## src/rtl/fifo_stream_reader.sv

```systemverilog
// fifo_stream_reader: drives a read-pulse FIFO and re-emits its words on a
// framed valid/ready stream through a 3-entry skid buffer.
module fifo_stream_reader #(
    parameter int DATA_WIDTH   = 8,
    parameter int PKT_LEN      = 4,
    parameter int IDLE_BACKOFF = 3
) (
    input  logic                  clk,
    input  logic                  reset,
    input  logic                  enable,
    output logic                  rd_en,
    input  logic [DATA_WIDTH-1:0] rd_data,
    input  logic                  rd_val,
    output logic [DATA_WIDTH-1:0] m_data,
    output logic                  m_valid,
    output logic                  m_last,
    input  logic                  m_ready,
    output logic [15:0]           pkt_cnt,
    output logic                  busy
);
    logic [1:0]            r_inflight, r_occ, r_wr_ptr, r_rd_ptr;
    logic [15:0]           r_backoff, r_word_idx, r_pkt_cnt;
    logic [DATA_WIDTH-1:0] r_buf [3];
    logic                  w_resp, w_push, w_pop, w_last;

    // A response is only meaningful in the cycle right after a read request.
    assign w_resp  = r_inflight != 2'd0;
    assign w_push  = w_resp & rd_val;
    assign m_valid = r_occ != 2'd0;
    assign w_pop   = m_valid & m_ready;
    assign w_last  = r_word_idx == 16'(PKT_LEN - 1);
    assign rd_en   = ~reset & enable & (r_backoff == 16'd0) &
                     (({1'b0, r_occ} + {1'b0, r_inflight}) < 3'd3);
    assign m_data  = m_valid ? r_buf[r_rd_ptr] : '0;
    assign m_last  = m_valid & w_last;
    assign pkt_cnt = r_pkt_cnt;
    assign busy    = (r_inflight != 2'd0) | m_valid;

    always_ff @(posedge clk) begin
        if (w_push) r_buf[r_wr_ptr] <= rd_data;
    end

    always_ff @(posedge clk or posedge reset) begin
        if (reset) begin
            r_inflight <= '0;
            r_occ      <= '0;
            r_wr_ptr   <= '0;
            r_rd_ptr   <= '0;
            r_backoff  <= '0;
            r_word_idx <= '0;
            r_pkt_cnt  <= '0;
        end else begin
            r_inflight <= r_inflight + {1'b0, rd_en} - {1'b0, w_resp};
            r_occ      <= r_occ + {1'b0, w_push} - {1'b0, w_pop};
            if (w_push) r_wr_ptr <= (r_wr_ptr == 2'd2) ? 2'd0 : r_wr_ptr + 2'd1;
            if (w_pop) r_rd_ptr <= (r_rd_ptr == 2'd2) ? 2'd0 : r_rd_ptr + 2'd1;
            if (w_resp & ~rd_val) r_backoff <= 16'(IDLE_BACKOFF);
            else if (r_backoff != 16'd0) r_backoff <= r_backoff - 16'd1;
            if (w_pop) r_word_idx <= w_last ? 16'd0 : r_word_idx + 16'd1;
            if (w_pop & w_last) r_pkt_cnt <= r_pkt_cnt + 16'd1;
        end
    end
endmodule
```

## config.mk

```make
export PLATFORM = ihp-sg13g2
export DESIGN_NAME = fifo_stream_reader
export DESIGN_NICKNAME = d
export VERILOG_FILES = /design/src/rtl/fifo_stream_reader.sv
export SDC_FILE = /design/constraint.sdc
export NUM_CORES = 1
export LEC_CHECK = 0
export ABC_AREA = 1
export ABC_CLOCK_PERIOD_IN_PS = 3200
export BUFFER_PORTS_ARGS = -buffer_cell sg13g2_buf_1
export CELL_PAD_IN_SITES_DETAIL_PLACEMENT = 1
export CELL_PAD_IN_SITES_GLOBAL_PLACEMENT = 1
export CORE_ASPECT_RATIO = 1.5
export CORE_MARGIN = 18
export CORE_UTILIZATION = 40
export CTS_CLUSTER_SIZE = 6
export DETAILED_ROUTE_END_ITERATION = 16
export PLACE_DENSITY_LB_ADDON = 0.1
export RECOVER_POWER = 25
export SLEW_MARGIN = 20
export SYNTH_ARGS = -nofsm -noshare
export SYNTH_HDL_FRONTEND = slang
export SYNTH_SLANG_ARGS = --single-unit
export TNS_END_PERCENT = 5
```

## constraint.sdc

```tcl
create_clock -name clk -period 3.2 [get_ports clk]
set_clock_uncertainty 0.1 [all_clocks]
set_input_delay 0.64 -clock clk [delete_from_list [all_inputs] [get_ports clk]]
set_output_delay 0.64 -clock clk [all_outputs]
set_load 0.03 [all_outputs]
```

**Word-level counts from Yosys, hierarchy flattened**

Memory sizes are Yosys's and may differ from the RTL's.
Index checks and enable logic that the tools add are counted.

- Equal/unequal tests: 3
- Add/subtract/negate cells: 10
- Bitwise logic cells: 11
- Multiplexer cells: 8
- Magnitude comparators: 1
- Reduce and logical (&&, ||, !) cells: 5

Operators with widths:

| cell | number |
|---|---|
| $mux 16 | 3 |
| $add 16x1->16 const B | 2 |
| $eq 16x2->1 const B | 1 |
| $logic_not 16->1 | 1 |
| $reduce_bool 16->1 | 1 |
| $sub 16x1->16 const B | 1 |
| $and 1x1->1 | 8 |
| $mux 8 | 1 |
| $reduce_bool 2->1 | 3 |
| $add 2x1->2 | 2 |
| $add 2x1->2 const B | 2 |
| $eq 2x2->1 const B | 2 |
| $mux 2 | 2 |
| $sub 2x1->2 | 2 |
| $add 2x2->3 | 1 |
| $lt 3x2->1 const B | 1 |
| $mux 1 | 2 |
| $not 1->1 | 2 |
| $or 1x1->1 | 1 |

- Input bits: 13
- Flip-flop bits (word level): 56
- Memories: 1
- Output and inout port bits: 28
- Logic and storage cells: 46
- Memory bits (writable): 24

Memory list:

| memory | words | width | read ports | clocked after Yosys merged registers in | wr ports | RTL line | source |
|---|---|---|---|---|---|---|---|
| r_buf | 3 | 8 | 1 | 0 | 1 | 23 | `logic [DATA_WIDTH-1:0] r_buf [3];` |

**Longest topological paths before layout**

Gate-level depths: netlist (run 1).

- Word-level depth: 6
- Depth in mapped cells: 10
- Mapped depth without buffers: 10

**Worst setup path after synthesis (run 1)**

OpenSTA, ideal clock, no wires.

- Path type: input-to-output
- From: in reset
- To: out rd_en
- Buffers on the path: 0
- Arrival time: 2.048 ns
- Data required time: 2.460 ns
- Stages on the path: 5
- Path slack: 0.412 ns
- Cell sequence: inv_1 > nand3_1 > nor2_1 > nand3_1 > inv_1

- Cells in the longest elaborated chain, start to end: 4

RTL lines:

| item | RTL line | source |
|---|---|---|
| start: declaration | 9 | `input logic reset,` |
| $not 1->1 | 32 | `assign rd_en = ~reset & enable & (r_backoff == 16'd0) &` |
| $and 1x1->1 (3 in a row) | 32 |  |
| end: declaration | 11 | `output logic rd_en,` |

No other way between the ends.

**Worst setup path after layout (run 1)**

- From: reg r_backoff[0]
- To: out rd_en

- Cells in the longest elaborated chain, start to end: 3

RTL lines:

| item | RTL line | source |
|---|---|---|
| start: declaration | 22 | `logic [15:0] r_backoff, r_word_idx, r_pkt_cnt;` |
| start signal: assignment | 57 | `if (w_resp & ~rd_val) r_backoff <= 16'(IDLE_BACKOFF);` |
| start signal: assignment | 58 | `else if (r_backoff != 16'd0) r_backoff <= r_backoff - 16'd1;` |
| $logic_not 16->1 | 32 |  |
| $and 1x1->1 (2 in a row) | 32 |  |

No other way between the ends.

==> metrics.log, run 1 <==
INFO  metric synth_area_leader = dfrbpq_1
INFO  metric cts.root.buffer_cell = buf_8
INFO  metric fin_hold_ws = 0.176 ns
INFO  metric route.detailed.vias_per_inst = 5.72
INFO  metric gp_congestion = 0.485
INFO  metric detailroute.wirelength.metal4 = 285 µm
INFO  metric unrepaired_setup_endpoints_after_global_routing = false
INFO  metric finalHoldViolCount = 0
INFO  metric slowest_delay = 0.25 ns
INFO  metric mappedNetlistArea = 0.00664 mm²
INFO  metric postSynthAreaPerCell = 17.4 µm²
INFO  metric die_w = 141 µm
INFO  metric number_of_antenna_violations_at_the_first_check_in_global_routing = 0
INFO  metric largest_net_degree_at_the_start_of_global_routing = 17
INFO  metric hold_buffers = 0
INFO  metric diodes = 0
INFO  metric nNetsFinal = 486
INFO  metric clock_path_buffers = 2
INFO  metric drt-total-wl = 11,200 µm
INFO  metric violations = max-fanout violations
INFO  metric first_global_vias = 3,011
INFO  metric postSynthCellCount = 382
INFO  metric tns = 0 ns
INFO  metric worstReg2RegStart = r_backoff[0]$_DFFE_PP0P_
INFO  metric clk-insertion-delay-late = 0.30 ns
INFO  metric most_prevalent_standard_cell_on_the_critical_path = nand3_1
INFO  metric maxCapViolCount = 0
INFO  metric timing.critical_path.from = r_backoff[0]$_DFFE_PP0P_
INFO  metric coreArea = 0.0162 mm²
INFO  metric globalRouteTotalUtil = 6.25%
INFO  metric netlist-cell-type-count = 23
INFO  metric layout-drive-gt1-share = 4.88%
INFO  metric yosysWarnings = 1
INFO  metric postSynthRegisterBits = 80
INFO  metric placementRows = 41
INFO  metric hold_path_class = reg -> reg
INFO  metric synth-main-ff-cell = dfrbpq_1
INFO  metric clkSlewWorstSetupHoldPaths = 0.03 ns
INFO  metric syn2layout_area_growth = 18.9%
INFO  metric initial_core_util = 40.9%
INFO  metric startpoint_of_the_most_critical_hold_path = pkt_cnt[15]$_DFFE_PP0P_
INFO  metric fp.dieArea = 0.0273 mm²
INFO  metric ys_top_cells_by_count = dfrbpq_1 (80), inv_1 (52), nand2_1 (50)
INFO  metric n_tap_cell = 0
INFO  metric critPathCaptureType = output pin
INFO  metric finalMaxSlewViolations = 0
INFO  metric route.layer.metal2.wl = 6500 µm
INFO  metric cellPowerDensity = 397 mW/mm²
INFO  metric worst_slack_at_placement = 0.679 ns
INFO  metric dr.pass1.iters = 4
INFO  metric postCtsSetupBuffers = 0
INFO  metric worst_ep_required_time = 2.46 ns
INFO  metric ctsHtreeMaxLevel = 4
INFO  metric share_of_the_synthesized_area_in_the_top_cell_type = 59.1%
INFO  metric numPortBuffers = 40
INFO  metric critical_path.startpoint_type = flop
INFO  metric clock-sinks = 80
INFO  metric seq_area_frac_synth = 59.1%
INFO  metric max-vdd-ir-drop = 15.2 mV
INFO  metric cts_tree = done
INFO  metric cp.arrival = 2.05 ns
INFO  metric final_core_util = 48.7%
INFO  metric cp_max_fo = 5
INFO  metric worstPathCellList = nor2_2 > nand4_1 > nor3_2 > nand3_1 > nor3_1 > nand3_1 > nor3_2 > nand3_1 > inv_1 > buf_1
INFO  metric routed-via-count = 2,696
INFO  metric worstMarginPinSlew = 0.361 ns
INFO  metric grt_pass1_wl = 18,800 µm
INFO  metric critPathTopFamily = simple AND/OR/NAND/NOR gates
INFO  metric detailed_place_hpwl = 8710 µm
INFO  metric p_leak = 521 nW
INFO  metric slew_limit_headroom = 85.6%
INFO  metric final.period_utilization = 87.0%
INFO  metric period_minus_slack = 2.79 ns
INFO  metric dr.first_iter.drc_count = 99
INFO  metric timing.critical_path.buf_inv = 2
INFO  metric critPathKind = reg -> out
INFO  metric antenna_violating_nets_post_route = 0
INFO  metric post_cts_resized = 0
INFO  metric vert_die_dim = 194 µm
INFO  metric grt_remaining_overflow = 0
INFO  metric drv_fanout = 1
INFO  metric wl_metal3 = 4440 µm
INFO  metric crit_slowest_cell = nand4_1
INFO  metric maxClockFrequency = 0.359 GHz
INFO  metric yosys.cell_count.top_type = dfrbpq_1
INFO  metric timing.final.setup_violations = 0
INFO  metric yosys-top-cells-area = dfrbpq_1 (59%), xnor2_1 (7.0%), nand2_1 (5.5%)
INFO  metric cts_made_buffers = 17
INFO  metric outcome = complete, but fails checks
INFO  metric wire_per_inst = 23.8 µm
INFO  metric finalPower = 3.14 mW
INFO  metric post-route-worst-setup-slack = 0.415 ns
INFO  metric ioPinCount = 41
INFO  metric drcViolationCount = 0
[flip-flops by register name (all words and copies together) (netlist names)]
| name | flops |
|---|---|
| r_word_idx | 16 |
| pkt_cnt | 16 |
| r_occ | 2 |
| r_backoff | 16 |
| r_inflight | 2 |
| r_buf | 24 |
| r_rd_ptr | 2 |
| r_wr_ptr | 2 |
[cell families after synthesis]
family	synth area share, %
and+or+nand+nor	18.4
DFF	59.1
buffers and inverters	5.72
AOI/OAI and AO/OA	7.93
xor gates and xnor gates	8.53
muxes	0.273
other	0.109
[area by class of cell]
cell class                      count  area (µm²)
Clock buffer                       17         749
Fill cell                        1088        8330
Inverter                           52         283
Multi-Input combinational cell    238        2330
Sequential cell                    80        3920
Tie cell                           24         174
Timing Repair Buffer               60         435
[report_power, final]
group / switching, mW / internal [mW]
sequential: 0.0817 / 1.59
combinational: 0.244 / 0.154
clock: 0.314 / 0.747
total: 0.640 / 2.50
[metrics by stage]
stage          cells  instance area [µm²]
3_5_place_dp     454                 7140
5_1_grt          471                 7890
3_3_place_gp     454                 7140
2_1_floorplan    405                 6800
4_1_cts          471                 7890
6_report         471                 7890
[per-layer routing]
metal,part of all wire (%),GRT usage (%),vias up
Metal3,40,8.88,21
Metal2,58,16.9,1211
Metal1,-,-,1464
Metal5,0,0,-
Metal4,2.5,0.292,0
[path summary, 6_finish.rpt]
kind	endpoint	slack [ns]	cells after the start
max	rd_en	0.41	10
min	pkt_cnt[15]$_DFFE_PP0P_	0.18	1
max reg2reg	r_backoff[0]$_DFFE_PP0P_	1.11	9
min in group asynchronous	pkt_cnt[12]$_DFFE_PP0P_	0.62	2
max in group asynchronous	r_backoff[12]$_DFFE_PP0P_	1.56	5
min reg2reg	pkt_cnt[15]$_DFFE_PP0P_	0.18	1
[cells in the final DEF, fill, tap and decap left out, types with 4 or more instances in the layout]
| cell | count |
|---|---|
| a21oi_1 | 15 |
| a22oi_1 | 6 |
| and2_1 | 4 |
| buf_1 | 60 |
| buf_16 | 16 |
| dfrbpq_1 | 80 |
| inv_1 | 52 |
| nand2_1 | 50 |
| nand3_1 | 19 |
| nand4_1 | 5 |
| nor2_1 | 24 |
| nor2b_1 | 7 |
| nor3_1 | 24 |
| nor3_2 | 5 |
| o21ai_1 | 31 |
| tiehi | 24 |
| xnor2_1 | 32 |
| xor2_1 | 7 |
[worst register-to-register path, stage by stage, from the launching register on]
cell	delay [ns]
dfrbpq_1	0.20
nor2_2	0.09
nand4_1	0.25
nor3_2	0.22
nand4_1	0.22
nor3_2	0.16
nand3_1	0.16
nor3_2	0.24
buf_1	0.23
o21ai_1	0.09
Note: power is estimated with default switching activity, not from simulation.
==> run 2: changes to the inputs <==
--- a/config.mk
+++ b/config.mk
@@ -11,10 +11,11 @@
 export CELL_PAD_IN_SITES_DETAIL_PLACEMENT = 1
 export CELL_PAD_IN_SITES_GLOBAL_PLACEMENT = 1
 export CORE_ASPECT_RATIO = 1.5
-export CORE_MARGIN = 18
+export CORE_MARGIN = 22
 export CORE_UTILIZATION = 40
 export CTS_CLUSTER_SIZE = 6
 export DETAILED_ROUTE_END_ITERATION = 16
+export MAX_ROUTING_LAYER = Metal4
 export PLACE_DENSITY_LB_ADDON = 0.1
 export RECOVER_POWER = 25
 export SLEW_MARGIN = 20
==> metrics.log, run 2 (synthesized netlist as in run 1, its figures left out) <==
INFO  metric final_cells = 471 (unchanged)
INFO  metric largest_register = r_buf
INFO  metric vert_die_dim = 202 µm (+4.1%)
INFO  metric place.detailed.instances = 454 (unchanged)
INFO  metric slack_of_the_worst_reg_to_reg_path = 1.17 ns (+0.06 ns)
INFO  metric post-route-worst-setup-slack = 0.467 ns (+0.0525 ns)
INFO  metric rr_worst_depth = 9 (unchanged)
INFO  metric wire_per_inst = 23.5 µm (-1.6%)
INFO  metric first_global_vias = 2,899 (-3.7%)
INFO  metric final.period_utilization = 85.4% (-1.6 points)
INFO  metric cts_tree = done
INFO  metric wl_metal3 = 4420 µm (-0.50%)
INFO  metric die_w = 149 µm (+5.7%)
INFO  metric violations = max-fanout violations
INFO  metric drcViolationCount = 0 (unchanged)
INFO  metric clkSlewWorstSetupHoldPaths = 0.03 ns (about the same)
INFO  metric slew_limit_headroom = 87.8% (+2.2 points)
INFO  metric largest_net_degree_at_the_start_of_global_routing = 17 (unchanged)
INFO  metric regToRegEndpoint = r_backoff[0]$_DFFE_PP0P_
INFO  metric n_tap_cell = 0 (unchanged)
INFO  metric max-vdd-ir-drop = 4.95 mV (-67%)
INFO  metric worstReg2RegStart = r_backoff[0]$_DFFE_PP0P_
INFO  metric antenna_violating_nets_post_route = 0 (unchanged)
INFO  metric worst_ep_required_time = 2.46 ns (about the same)
INFO  metric layout-drive-gt1-share = 4.88% (unchanged)
INFO  metric slowest_delay = 0.23 ns (-0.02 ns)
INFO  metric grt_pass1_wl = 18,100 µm (-3.6%)
INFO  metric critPathCaptureType = output pin
INFO  metric route.detailed.vias_per_inst = 5.62 (-1.7%)
INFO  metric clock_path_buffers = 2 (unchanged)
INFO  metric ctsHtreeMaxLevel = 4 (unchanged)
INFO  metric diodes = 0 (unchanged)
INFO  metric post_cts_resized = 0 (unchanged)
INFO  metric gp_congestion = 0.615 (+27%)
INFO  metric globalRouteTotalUtil = 7.41% (+1.2 points)
INFO  metric worstMarginPinSlew = 0.306 ns (-0.0544 ns)
INFO  metric dr.pass1.iters = 4 (unchanged)
INFO  metric routed-via-count = 2,649 (-1.7%)
INFO  metric detailed_place_hpwl = 8620 µm (-1.0%)
INFO  metric most_prevalent_standard_cell_on_the_critical_path = nand3_1
INFO  metric drt-total-wl = 11,000 µm (-1.6%)
INFO  metric numPortBuffers = 40 (unchanged)
INFO  metric unrepaired_setup_endpoints_after_global_routing = false
INFO  metric critPathKind = reg -> out
INFO  metric postCtsSetupBuffers = 0 (unchanged)
INFO  metric dr.first_iter.drc_count = 68 (-31%)
INFO  metric route.layer.metal2.wl = 6610 µm (+1.8%)
INFO  metric cellPowerDensity = 396 mW/mm² (-0.23%)
INFO  metric cts.root.buffer_cell = buf_8
INFO  metric hold_path_class = reg -> reg
INFO  metric critical_path.startpoint_type = flop
INFO  metric maxClockFrequency = 0.366 GHz (+1.9%)
INFO  metric final_common_cell = dfrbpq_1
INFO  metric tns = 0 ns (unchanged)
INFO  metric placementRows = 41 (unchanged)
INFO  metric most-common-layout-cells = dfrbpq_1 (80), buf_1 (60), inv_1 (52)
INFO  metric syn2layout_area_growth = 18.9% (unchanged)
INFO  metric whs_endpoint = pkt_cnt[15]$_DFFE_PP0P_
INFO  metric clock-sinks = 80 (unchanged)
INFO  metric period_minus_slack = 2.73 ns (-0.0525 ns)
INFO  metric nNetsFinal = 486 (unchanged)
INFO  metric detailroute.wirelength.metal4 = 13 µm (-95%)
INFO  metric largest_reg_flops = 24 (unchanged)
INFO  metric outcome = complete, but fails checks
INFO  metric p_leak = 523 nW (+0.30%)
INFO  metric timing.final.setup_violations = 0 (unchanged)
INFO  metric cts_made_buffers = 17 (unchanged)
INFO  metric maxCapViolCount = 0 (unchanged)
INFO  metric initial_core_util = 40.9% (unchanged)
INFO  metric finalMaxSlewViolations = 0 (unchanged)
INFO  metric cp.arrival = 1.99 ns (-0.06 ns)
INFO  metric coreArea = 0.0162 mm² (unchanged)
INFO  metric ioPinCount = 41 (unchanged)
INFO  metric worstPathCellList = nor2_2 > nand4_1 > nor3_2 > nand3_1 > nor3_1 > nand3_1 > nor3_2 > nand3_1 > inv_1 > buf_1
INFO  metric clk-insertion-delay-late = 0.30 ns (about the same)
INFO  metric worst_slack_at_placement = 0.730 ns (+0.0508 ns)
INFO  metric number_of_antenna_violations_at_the_first_check_in_global_routing = 0 (unchanged)
INFO  metric cp_max_fo = 5 (unchanged)
INFO  metric grt_remaining_overflow = 0 (unchanged)
INFO  metric crit_slowest_cell = nand4_1
INFO  metric hold_buffers = 0 (unchanged)
INFO  metric fp.dieArea = 0.0301 mm² (+10%)
INFO  metric drv_fanout = 1 (unchanged)
INFO  metric whs_path_depth = 1 (unchanged)
INFO  metric startpoint_of_the_most_critical_hold_path = pkt_cnt[15]$_DFFE_PP0P_
INFO  metric finalHoldViolCount = 0 (unchanged)
-- run 2: cell counts in the layout (fill, tap and decap cells not counted) --
Identical to the previous run, type by type.
-- run 2: metrics by stage --
stage / hold WS, ns / instance area (µm²) / total power, mW / utilization, %
final: 0.181 / 7890 / 3.13 / 48.7
after global routing: 0.199 / 7890 / 3.26 / 48.7
after CTS: 0.183 / 7890 / 3.16 / 48.7
after detailed placement: 0.175 / 7140 / 2.09 / 44.0
after global placement: 0.168 / 7140 / 2.08 / 44.0
after floorplan: 0.160 / 6800 / 1.97 / -
-- run 2: worst max-delay path by stage --
stage	slack, ns	cells after the start	to	from
2_1_floorplan	0.41	5	rd_en	reset
3_3_place_gp	0.79	10	rd_en	r_backoff[0]$_DFFE_PP0P_
3_5_place_dp	0.73	10	rd_en	r_backoff[0]$_DFFE_PP0P_
4_1_cts	0.41	10	rd_en	r_backoff[0]$_DFFE_PP0P_
5_1_grt	0.19	10	rd_en	r_backoff[0]$_DFFE_PP0P_
6_report	0.47	10	rd_en	r_backoff[0]$_DFFE_PP0P_
-- run 2: report_power, final --
part / internal [mW] / switching, mW
sequential: 1.59 / 0.0840
clock: 0.747 / 0.310
combinational: 0.154 / 0.239
-- run 2: layout make-up --
cell class	instances	area [µm²]
tie	24	174
timing repair buffer	60	435
sequential	80	3920
clock buffer	17	749
multi-input combinational	238	2330
fill	1079	8330
inverter	52	283
-- run 2: routing by layer --
| layer | track usage (%) | part of all wire [%] | vias to the layer above |
|---|---|---|---|
| Metal1 | - | - | 1465 |
| Metal2 | 14.6 | 60 | 1178 |
| Metal5 | - | 0 | - |
| Metal4 | 0 | 0.12 | 0 |
| Metal3 | 7.61 | 40 | 6 |
-- run 2: worst max-delay path: cells and delay by family, from the launching register on --
kind                   cells  cell delay (ns)
AND/OR/NAND/NOR            8             1.29
flip-flops                 1             0.20
buffers and inverters      2             0.20
